## src/rtl/down_counter.sv

```systemverilog
// -----------------------------------------------------------------------------
// down_counter
//
// N-bit loadable down counter with a small expiry FSM (IDLE / RUN / EXPIRED).
// A decrement from zero either wraps to all-ones (with a one-cycle borrow
// pulse) or saturates at zero, depending on dc_hold_zero. Reaching zero by
// counting down from 1 while running produces a one-cycle dc_done pulse.
//
// Per-edge priority: dc_clear > dc_load > dc_e > hold.
//
// Ports
//   dc_clk        in   1  clock, all state updates on the rising edge
//   dc_clear      in   1  synchronous active-high clear
//   dc_e          in   1  decrement enable
//   dc_load       in   1  parallel-load strobe
//   dc_d          in   N  parallel-load value
//   dc_hold_zero  in   1  1 = saturate at zero, 0 = wrap to all-ones
//   dc_q          out  N  registered count
//   dc_zero       out  1  combinational, 1 when dc_q == 0
//   dc_bout       out  1  registered borrow-out pulse (wrap from zero)
//   dc_busy       out  1  registered, 1 while the FSM is in RUN
//   dc_done       out  1  registered expiry pulse (RUN count reached zero)
//   dc_state      out  2  debug view of the FSM state
//                         (0 = IDLE, 1 = RUN, 2 = EXPIRED)
//
// No handshakes: every input is sampled on each rising edge of dc_clk.
// -----------------------------------------------------------------------------
module down_counter #(
    parameter int N = 4
) (
    input  logic         dc_clk,
    input  logic         dc_clear,
    input  logic         dc_e,
    input  logic         dc_load,
    input  logic [N-1:0] dc_d,
    input  logic         dc_hold_zero,
    output logic [N-1:0] dc_q,
    output logic         dc_zero,
    output logic         dc_bout,
    output logic         dc_busy,
    output logic         dc_done,
    output logic [1:0]   dc_state
);

    typedef enum logic [1:0] {
        IDLE    = 2'd0,
        RUN     = 2'd1,
        EXPIRED = 2'd2
    } state_t;

    localparam logic [N-1:0] ONE = {{(N-1){1'b0}}, 1'b1};

    state_t       state;
    state_t       state_next;
    logic [N-1:0] q_next;
    logic         bout_next;
    logic         done_next;
    logic         busy_next;

    // Decode of the enabled action; a load masks any decrement in the same cycle.
    logic dec;
    logic at_zero;
    logic wrap;
    logic to_zero;

    assign dec     = dc_e && !dc_load;
    assign at_zero = (dc_q == '0);
    assign wrap    = dec && at_zero && !dc_hold_zero;
    assign to_zero = dec && (dc_q == ONE);

    // State / count register. Clear overrides everything else.
    always_ff @(posedge dc_clk) begin
        if (dc_clear) begin
            state   <= IDLE;
            dc_q    <= '0;
            dc_bout <= 1'b0;
            dc_done <= 1'b0;
            dc_busy <= 1'b0;
        end else begin
            state   <= state_next;
            dc_q    <= q_next;
            dc_bout <= bout_next;
            dc_done <= done_next;
            dc_busy <= busy_next;
        end
    end

    // Next-state and next-count logic.
    always_comb begin
        state_next = state;
        q_next     = dc_q;
        if (dc_load) begin
            q_next     = dc_d;
            // Loading zero is an immediate, silent expiry.
            state_next = (dc_d != '0) ? RUN : EXPIRED;
        end else if (dc_e) begin
            if (at_zero) begin
                if (!dc_hold_zero) begin
                    q_next     = '1;
                    state_next = RUN;
                end
            end else begin
                q_next = dc_q - ONE;
                if (to_zero && (state == RUN)) begin
                    state_next = EXPIRED;
                end
            end
        end
    end

    // Next values of the registered status outputs.
    always_comb begin
        bout_next = wrap;
        done_next = to_zero && (state == RUN);
        busy_next = (state_next == RUN);
    end

    assign dc_zero  = at_zero;
    assign dc_state = state;

endmodule

```

## config.mk

```make
export PLATFORM = asap7
export DESIGN_NAME = down_counter
export DESIGN_NICKNAME = d
export VERILOG_FILES = /design/src/rtl/down_counter.sv
export SDC_FILE = /design/constraint.sdc
export NUM_CORES = 1
export LEC_CHECK = 0
export BUFFER_PORTS_ARGS = -buffer_cell BUFx2_ASAP7_75t_R
export CORE_MARGIN = 2
export CORE_UTILIZATION = 45
export CORNER = BC
export DETAILED_ROUTE_END_ITERATION = 16
export PLACE_DENSITY = 0.72
export SYNTH_ARGS = -nofsm -noshare
export SYNTH_HDL_FRONTEND = slang
export SYNTH_SLANG_ARGS = --single-unit
```

## constraint.sdc

```tcl
# times in ps, capacitances in fF
create_clock -name dc_clk -period 218 [get_ports dc_clk]
set_clock_uncertainty 15 [all_clocks]
set_input_delay 21.8 -clock dc_clk [delete_from_list [all_inputs] [get_ports dc_clk]]
set_output_delay 21.8 -clock dc_clk [all_outputs]
set_load 2 [all_outputs]
```

==> results.cfg, run 1 <==
[worst_setup_path]
crit_end = dc_busy
reg2reg_setup_slack_ps = 43
path_class = reg -> reg
worstSetupEndpointType = register
reg2regPathDepth = 4
required_ps = 228
cp-start-kind = register
rr_startpoint = dc_q[1]
startpoint = dc_q[1]
worstPathArrival_ps = 185
r2r_end = dc_busy
crit_fanout = 7

[place]
port_buffers = 18
hpwl_um = 133
gp_congestion = 0.493

[yosys]
synth_comb_area_leader = simple AND/OR/NAND/NOR gates
synth.distinct_cells = 21
syn_nets = 71
synthFlopType = DFFHQNx1
synth_top_area_frac = 0.342
seq_area_frac_synth = 0.342
synth_common_cells = INVx1 (12), DFFHQNx1 (9), OR2x2 (5)
netlist_area_um2 = 7.68
synth_warnings = 1
post-synth-top-count-cell = INVx1
synth-compound-area-share = 0.186
ys_ff_latch = 9
yosysTopAreaCell = DFFHQNx1
synthCells = 62
syn_avg_cell_area_um2 = 0.124
synth-simple-area-share = 0.326
synth_area_leaders = DFFHQNx1 (34%), INVx1 (6.8%), BUFx6f (5.7%), OR2x2 (5.7%), AND3x4 (5.3%)
synth-async-reset-ratio = 0
synth_fa_ha_area_frac = 0
yosys.area_share.xor_xnor = 0

[global_routing]
grt-ovfl-total = 0
grt_max_degree = 11
grt_pass1_wl_um = 239
grt_pass1_vias = 565
grt_usage = 0.0285

[clock_tree]
cts_tree = done
insertion_delay_ps = 28
cts_made_buffers = 3
cts_hold_buffers = 2
cts-resized-gates = 0
cts.clk_slew.worst_paths_ps = 13
cts_setup_buffers = 0
cts_root_buffer = BUFx2
ctsLongestPathBuffers = 2
clock_sinks = 9
htreeDepth = 1

[timing]
finalSetupViolations = 0
period_minus_slack_ps = 175
finalHoldViolCount = 0
tns_ps = 0
rsz0062_at_grt = no
drv_slew = 0
fmax_mhz = 5700
min_period_over_period = 0.805
tightest_slew_ps = 50.9
slew_headroom = 0.841

[power_and_ir_drop]
cellPowerDensity_nw_per_um2 = 16200
seqPwrFrac = 0.459
intPower_mw = 0.112
leakagePower_nw = 5.65
power.share.switching = 0.284
ir_worst_vdd_mv = 3.56
switching_power_mw = 0.0445
p_clk_frac = 0.289
fin_total_pwr_mw = 0.157
combPwrFrac = 0.252

[min_path]
hold_class = in -> reg

[detailed_routing]
drc = 0
drtIter0Drc = 12
drtPass1Iterations = 2
ant_nets = 0
wl_um = 151
vias_per_cell = 5.11
wire_per_inst_um = 1.39
num_vias = 557

[floorplan]
num_rows = 14
dieArea_um2 = 66.1
start_util = 0.502
fp.dieW_um = 8.13
pin_count = 19
coreArea_um2 = 15.3
die_h_um = 8.13

[run_status]
outcome = complete, no violations

[layout]
fillers = 88
n_antenna_cell = 0
drive_gt1_frac = 0.519
multi_input_comb_area_um2 = 3.94
area_growth_pct = 25.6
nets = 91
regArea_um2 = 2.62

[run]
maxCapViolCount = 0
[area by class of cell]
cell class                 instances  area share
clock buffer                       4      0.0302
inverter                          12      0.0544
multi-input combinational         36       0.408
sequential                         9       0.272
tap                               28      0.0846
timing repair buffer              20       0.151
[kinds of logic after synthesis]
group	Yosys count
DFF	9
buffers and inverters	17
and+or+nand+nor	23
AOI/OAI and AO/OA	13
[metal layers]
layer	wire length, um	GRT usage
M7	0	0
M6	0	0
M5	10	0.0124
M4	16	0.0233
M3	64	0.0526
M2	60	0.0518
[worst min path at each step]
stage	depth (start not counted)	endpoint	start	slack, ps
final	3	dc_q[3]	dc_clear	2
after global routing	3	dc_q[3]	dc_clear	1
after CTS	3	dc_q[3]	dc_clear	2
after detailed placement	2	dc_q[0]	dc_clear	22
after global placement	2	dc_q[0]	dc_clear	21
after floorplan	2	dc_q[0]	dc_d[0]	10
[cells in the final DEF, fill, tap and decap left out, drive strengths merged]
cell	n
NAND3	2
OR2	5
OAI21	2
OR3	1
AO21	1
INV	12
NAND2	2
NOR2	3
BUF	24
OA211	3
AND2	3
AND4	1
AND3	3
DFFHQN	9
OA21	4
OR5	2
AND5	1
AOI21	3
[worst max-delay path, stage by stage (launching register included)]
cell	delay [ps]
DFFHQNx1	57
NAND3x1	14
OR5x1	40
OA211x2	31
OA21x2	14
[metrics by stage]
stage          setup WS, ps   util  instances  hold WS [ps]  instance area (um2)
2_1_floorplan          46.2      -         62          9.78                 7.68
3_3_place_gp           42.5  0.602        103          20.8                 9.21
3_5_place_dp           40.7  0.602        103          21.8                 9.21
4_1_cts                43.5  0.630        109          1.62                 9.65
5_1_grt                40.9  0.630        109          1.49                 9.65
6_report               42.6  0.630        109          1.57                 9.65
[power groups by stage]
stage / combinational (mW) / sequential, mW / clock, mW
after floorplan: 0.0348 / 0.0703 / 0
after global placement: 0.0390 / 0.0735 / 0
after global routing: 0.0412 / 0.0720 / 0.0474
final: 0.0395 / 0.0719 / 0.0452
after detailed placement: 0.0390 / 0.0736 / 0
after CTS: 0.0400 / 0.0718 / 0.0457
[registers in the layout, indices dropped and copies added (netlist names)]
name,cells
dc_busy,1
dc_q,4
dc_done,1
dc_bout,1
dc_state,2
No activity file was read; power rests on OpenSTA's default activity.
==> inputs of run 2 (changes only) <==
Settings changed: CORE_UTILIZATION 45 to 44, PLACE_DENSITY 0.72 to 0.74.
Clock period 218 ps to 160 ps, I/O delays scaled along.
==> run 2 against run 1 <==
Net effect:
- power increased by 44%
- critical endpoint unchanged
- flip-flop and latch count unchanged
- global-route usage increased by 0.47 points
- critical path depth unchanged
- clock power increased by 38%
- utilization increased by 6.7 points
- first-iteration DRC count decreased by 67%
- highest routed layer unchanged
- largest cell class unchanged
- design area increased by 12%
- sequential share of layout area decreased by 2.9 points
==> results.cfg, run 2 (synthesis results as in run 1) <==
[timing]
rsz0062_at_grt = yes
finalSetupViolations = 0
setup_slack_ps = 0.658
tightest_slew_ps = 31.0
finalHoldViolCount = 0
slew_headroom = 0.903
period_minus_slack_ps = 159
fmax_mhz = 6280
drv_slew = 0
min_period_over_period = 0.996

[global_routing]
grt-ovfl-total = 0
grt_usage = 0.0332
grt_pass1_wl_um = 281
grt_max_degree = 9
grt_pass1_vias = 634

[detailed_routing]
drtPass1Iterations = 2
ant_nets = 0
wl_m4_um = 23
top_layer_used = M5
wire_per_inst_um = 1.41
drc = 0
wl_um = 174
route.m3.wl_um = 80
wl_m2_um = 63
drtIter0Drc = 4
num_vias = 632
vias_per_cell = 5.14

[clock_tree]
insertion_delay_ps = 28
clock_sinks = 9
cts_made_buffers = 3
ctsLongestPathBuffers = 2
cts_root_buffer = BUFx2
cts-resized-gates = 0
cts.clk_slew.worst_paths_ps = 13
cts_tree = done
htreeDepth = 1

[layout]
drive_gt1_frac = 0.589
n_antenna_cell = 0
multi_input_comb_area_um2 = 3.94
area_growth_pct = 40.8
regArea_um2 = 2.62
mostFrequentLayoutCells = BUFx2 (28), INVx1 (12), BUFx3 (10)
nets = 105
fillers = 89
top_register = dc_q
largest_reg_flops = 4
layout_commonest_cell = BUFx2
layoutNonFillerInstCount = 123

[worst_setup_path]
cp-start-kind = register
r2r_end = dc_busy
worstPathArrival_ps = 166
worstSetupEndpointType = register
slowest_delay_ps = 47
required_ps = 166
crit_fanout = 4
critical-path-top-delay-family = simple AND/OR/NAND/NOR gates
cp_cell_sequence = AND4x2 > AND3x4 > OA211x2 > OA21x2
cp_slowest_cell = DFFHQNx1
rr_startpoint = dc_q[2]
cp.buffers_inverters = 0
reg2regPathDepth = 4
path_class = reg -> reg
reg2reg_setup_slack_ps = 0.7

[run]
maxCapViolCount = 0

[place]
post-place-ws_ps = -3.71
port_buffers = 18
hpwl_um = 147
gp_congestion = 0.535
place_inst = 112

[floorplan]
start_util = 0.495
pin_count = 19
coreArea_um2 = 15.5
dieArea_um2 = 66.9
die_h_um = 8.18
num_rows = 14
fp.dieW_um = 8.18

[power_and_ir_drop]
ir_worst_vdd_mv = 4.07
cellPowerDensity_nw_per_um2 = 20800
leakagePower_nw = 6.81

[min_path]
hold_start = dc_d[1]
hold_class = in -> reg
holdPathEnd = dc_q[1]
whs_path_depth = 3

[run_status]
outcome = complete, no violations
run 2: cell types whose count changed in the layout (fill, tap and decap cells not counted), sizes merged:
cell | before | now
BUF | 24 | 38
run 2: timing repair:
action / in CTS / in global routing
endpoints found under the hold margin: 5 / 0
endpoints found under the setup margin: 0 / 3
hold buffers: 6 / 0
setup buffers: 0 / 1
run 2: area by class of cell:
type	instances	area share
well taps	28	0.0755
clock buffers	4	0.0270
multi-input cells	36	0.364
repair buffers	34	0.243
flip-flops and latches	9	0.243
inverters	12	0.0485
run 2: routing by layer:
layer | global-route usage | vias to the layer above
M6 | 0 | 0
M3 | 0.0659 | 41
M5 | 0.0130 | 0
M1 | - | 267
M7 | 0 | -
M4 | 0.0299 | 9
M2 | 0.0545 | 315
run 2: worst max path at each step:
| stage | startpoint | end | cells after the start |
|---|---|---|---|
| 2_1_floorplan | dc_q[1] | dc_busy | 5 |
| 6_report | dc_q[2] | dc_busy | 4 |
| 5_1_grt | dc_q[2] | dc_busy | 4 |
| 4_1_cts | dc_q[2] | dc_busy | 4 |
| 3_5_place_dp | dc_q[2] | dc_busy | 4 |
| 3_3_place_gp | dc_q[2] | dc_busy | 4 |
run 2: tightest hold or removal path, delay by kind of cell:
kind	cells	cell delay, ps
simple gates	1	13
buf+inv	1	11
compound gates	1	15
run 2: through the flow:
step / util / hold WS [ps] / area (um2) / setup TNS, ps / power [mW]
floorplan: - / 3.98 / 7.68 / -19.3 / 0.143
global placement: 0.645 / 15.0 / 10.0 / -1.95 / 0.161
detailed placement: 0.645 / 15.0 / 10.0 / -5.78 / 0.161
CTS: 0.692 / 0.788 / 10.7 / 0 / 0.225
global route: 0.697 / 0.505 / 10.8 / -1.28 / 0.231
finish: 0.697 / 1.06 / 10.8 / 0 / 0.225
run 2: report_power, final:
part | internal [mW] | switching (mW)
logic | 0.0364 | 0.0301
registers | 0.0910 | 0.00468
clock network | 0.0330 | 0.0295
total | 0.160 | 0.0642
==> inputs of run 3 (changes only) <==
Settings changed: ABC_AREA set to 1, CORE_UTILIZATION 44 to 45, PLACE_DENSITY 0.74 to 0.73.
==> run 3 against run 2 <==
Net effect:
- critical path depth is 2 lower
- highest routed layer unchanged
- area after synthesis is 28% higher
- count of clock-buffer cells in the layout unchanged
- design area grew 22%
- critical path type is now reg -> out
- maximum frequency up 0.28%
- synthesized cell count rose by 37%
==> results.cfg, run 3 <==
[clock_tree]
ctsLongestPathBuffers = 2
cts_root_buffer = BUFx2
clock_sinks = 9
cts_tree = done
cts.clk_slew.worst_paths_ps = 15
cts_made_buffers = 3
insertion_delay_ps = 29
htreeDepth = 1

[floorplan]
dieArea_um2 = 75.2
coreArea_um2 = 19.8
fp.dieW_um = 8.67
num_rows = 16
die_h_um = 8.67
start_util = 0.496
pin_count = 19

[place]
hpwl_um = 170
place_inst = 139
port_buffers = 18
gp_congestion = 0.498

[global_routing]
grt_pass1_vias = 683
grt-ovfl-total = 0
grt_pass1_wl_um = 310
grt_max_degree = 9
grt_usage = 0.0319

[yosys]
seq_area_frac_synth = 0.267
yosysTopAreaCell = DFFHQNx1
synth_common_cells = INVx1 (17), NAND2x1 (14), NOR2x1 (11)
synth-async-reset-ratio = 0
post-synth-top-count-cell = INVx1
synth.distinct_cells = 22
synthFlopType = DFFHQNx1
syn_avg_cell_area_um2 = 0.116
synth_top_area_frac = 0.267
ys_ff_latch = 9
synth_area_leaders = DFFHQNx1 (27%), NAND2x1 (12%), NOR2x1 (9.8%), INVx1 (7.6%), AOI21x1 (5.9%)
synthCells = 85
synth_warnings = 1
netlist_area_um2 = 9.83
syn_nets = 94

[timing]
tightest_slew_ps = 39.5
hold-worst-slack_ps = 0.896
rsz0062_at_grt = yes
min_period_over_period = 0.993
period_minus_slack_ps = 159
fmax_mhz = 6290
finalHoldViolCount = 0
drv_slew = 0
slew_headroom = 0.877
tns_ps = 0
finalSetupViolations = 0

[detailed_routing]
drc = 0
num_vias = 705
ant_nets = 0
drtIter0Drc = 4
wire_per_inst_um = 1.29
wl_um = 189
drtPass1Iterations = 2
vias_per_cell = 4.80

[layout]
n_antenna_cell = 0
drive_gt1_frac = 0.470
top_register = dc_q
post-route-util = 0.666
nets = 125
area_growth_pct = 34.4
largest_reg_flops = 4
layout_commonest_cell = BUFx2
layoutNonFillerInstCount = 147
mostFrequentLayoutCells = BUFx2 (22), INVx1 (16), NAND2x1 (13)

[power_and_ir_drop]
ir_worst_vdd_mv = 6.74
cellPowerDensity_nw_per_um2 = 23900
fin_total_pwr_mw = 0.316
leakagePower_nw = 8.13

[run_status]
outcome = complete, no violations

[worst_setup_path]
required_ps = 129
path_class = reg -> out
worstSetupEndpointType = primary output
cp-start-kind = register
worstPathArrival_ps = 128
crit_fanout = 4

[run]
maxCapViolCount = 0

[min_path]
hold_class = in -> reg
[run 3: final timing paths]
path                    start          end  slack [ps]  cells past startpoint
hold / removal        dc_d[2]      dc_q[2]         0.9                      5
setup / recovery      dc_q[2]      dc_q[2]           1                      2
setup reg to reg      dc_q[0]  dc_state[1]           5                      7
hold reg to reg   dc_state[0]  dc_state[0]          42                      3
[run 3: cell type report]
type	count	area (um2)
Tap cell	32	0.933
Clock buffer	4	0.452
Sequential cell	9	2.67
Fill cell	119	6.62
Multi-Input combinational cell	55	5.99
Inverter	20	1.02
Timing Repair Buffer	27	2.14
[run 3: per-stage QoR]
step | worst slack [ps] | instance area (um2)
CTS | 0.253 | 13.0
finish | 1.10 | 13.2
floorplan | 0.845 | 9.93
global route | -3.00 | 13.2
global placement | 4.64 | 12.3
detailed placement | 2.66 | 12.3
[run 3: logic make-up after synthesis]
family	Yosys count	share of synthesized area
compound gates	16	0.197
xor+xnor	1	0.0163
buf+inv	21	0.129
flops	9	0.267
simple gates	38	0.390
[run 3: power breakdown]
group | internal, mW | switching [mW]
clock | 0.0670 | 0.0347
combinational | 0.0505 | 0.0600
sequential | 0.0950 | 0.00875
total | 0.212 | 0.103
[run 3: critical path: stages, from the launching register on]
cell and delay (ps):
DFFHQNx1 52, INVx1 24, BUFx2 22
[run 3: layer usage]
layer	global-route usage	routed length (um)	up-vias
M7	0	0	-
M6	0	0	0
M5	0.0129	9	0
M4	0.0176	17	14
M3	0.0651	94	28
M2	0.0596	67	348
M1	-	-	315
[run 3: timing repair]
item | CTS | global route
setup buffers | 1 | 1
resized for setup | 0 | 3
hold buffers | 2 | 0
endpoints found under the hold margin | 5 | 0
endpoints found under the setup margin | 1 | 5
pin swaps | 1 | 1
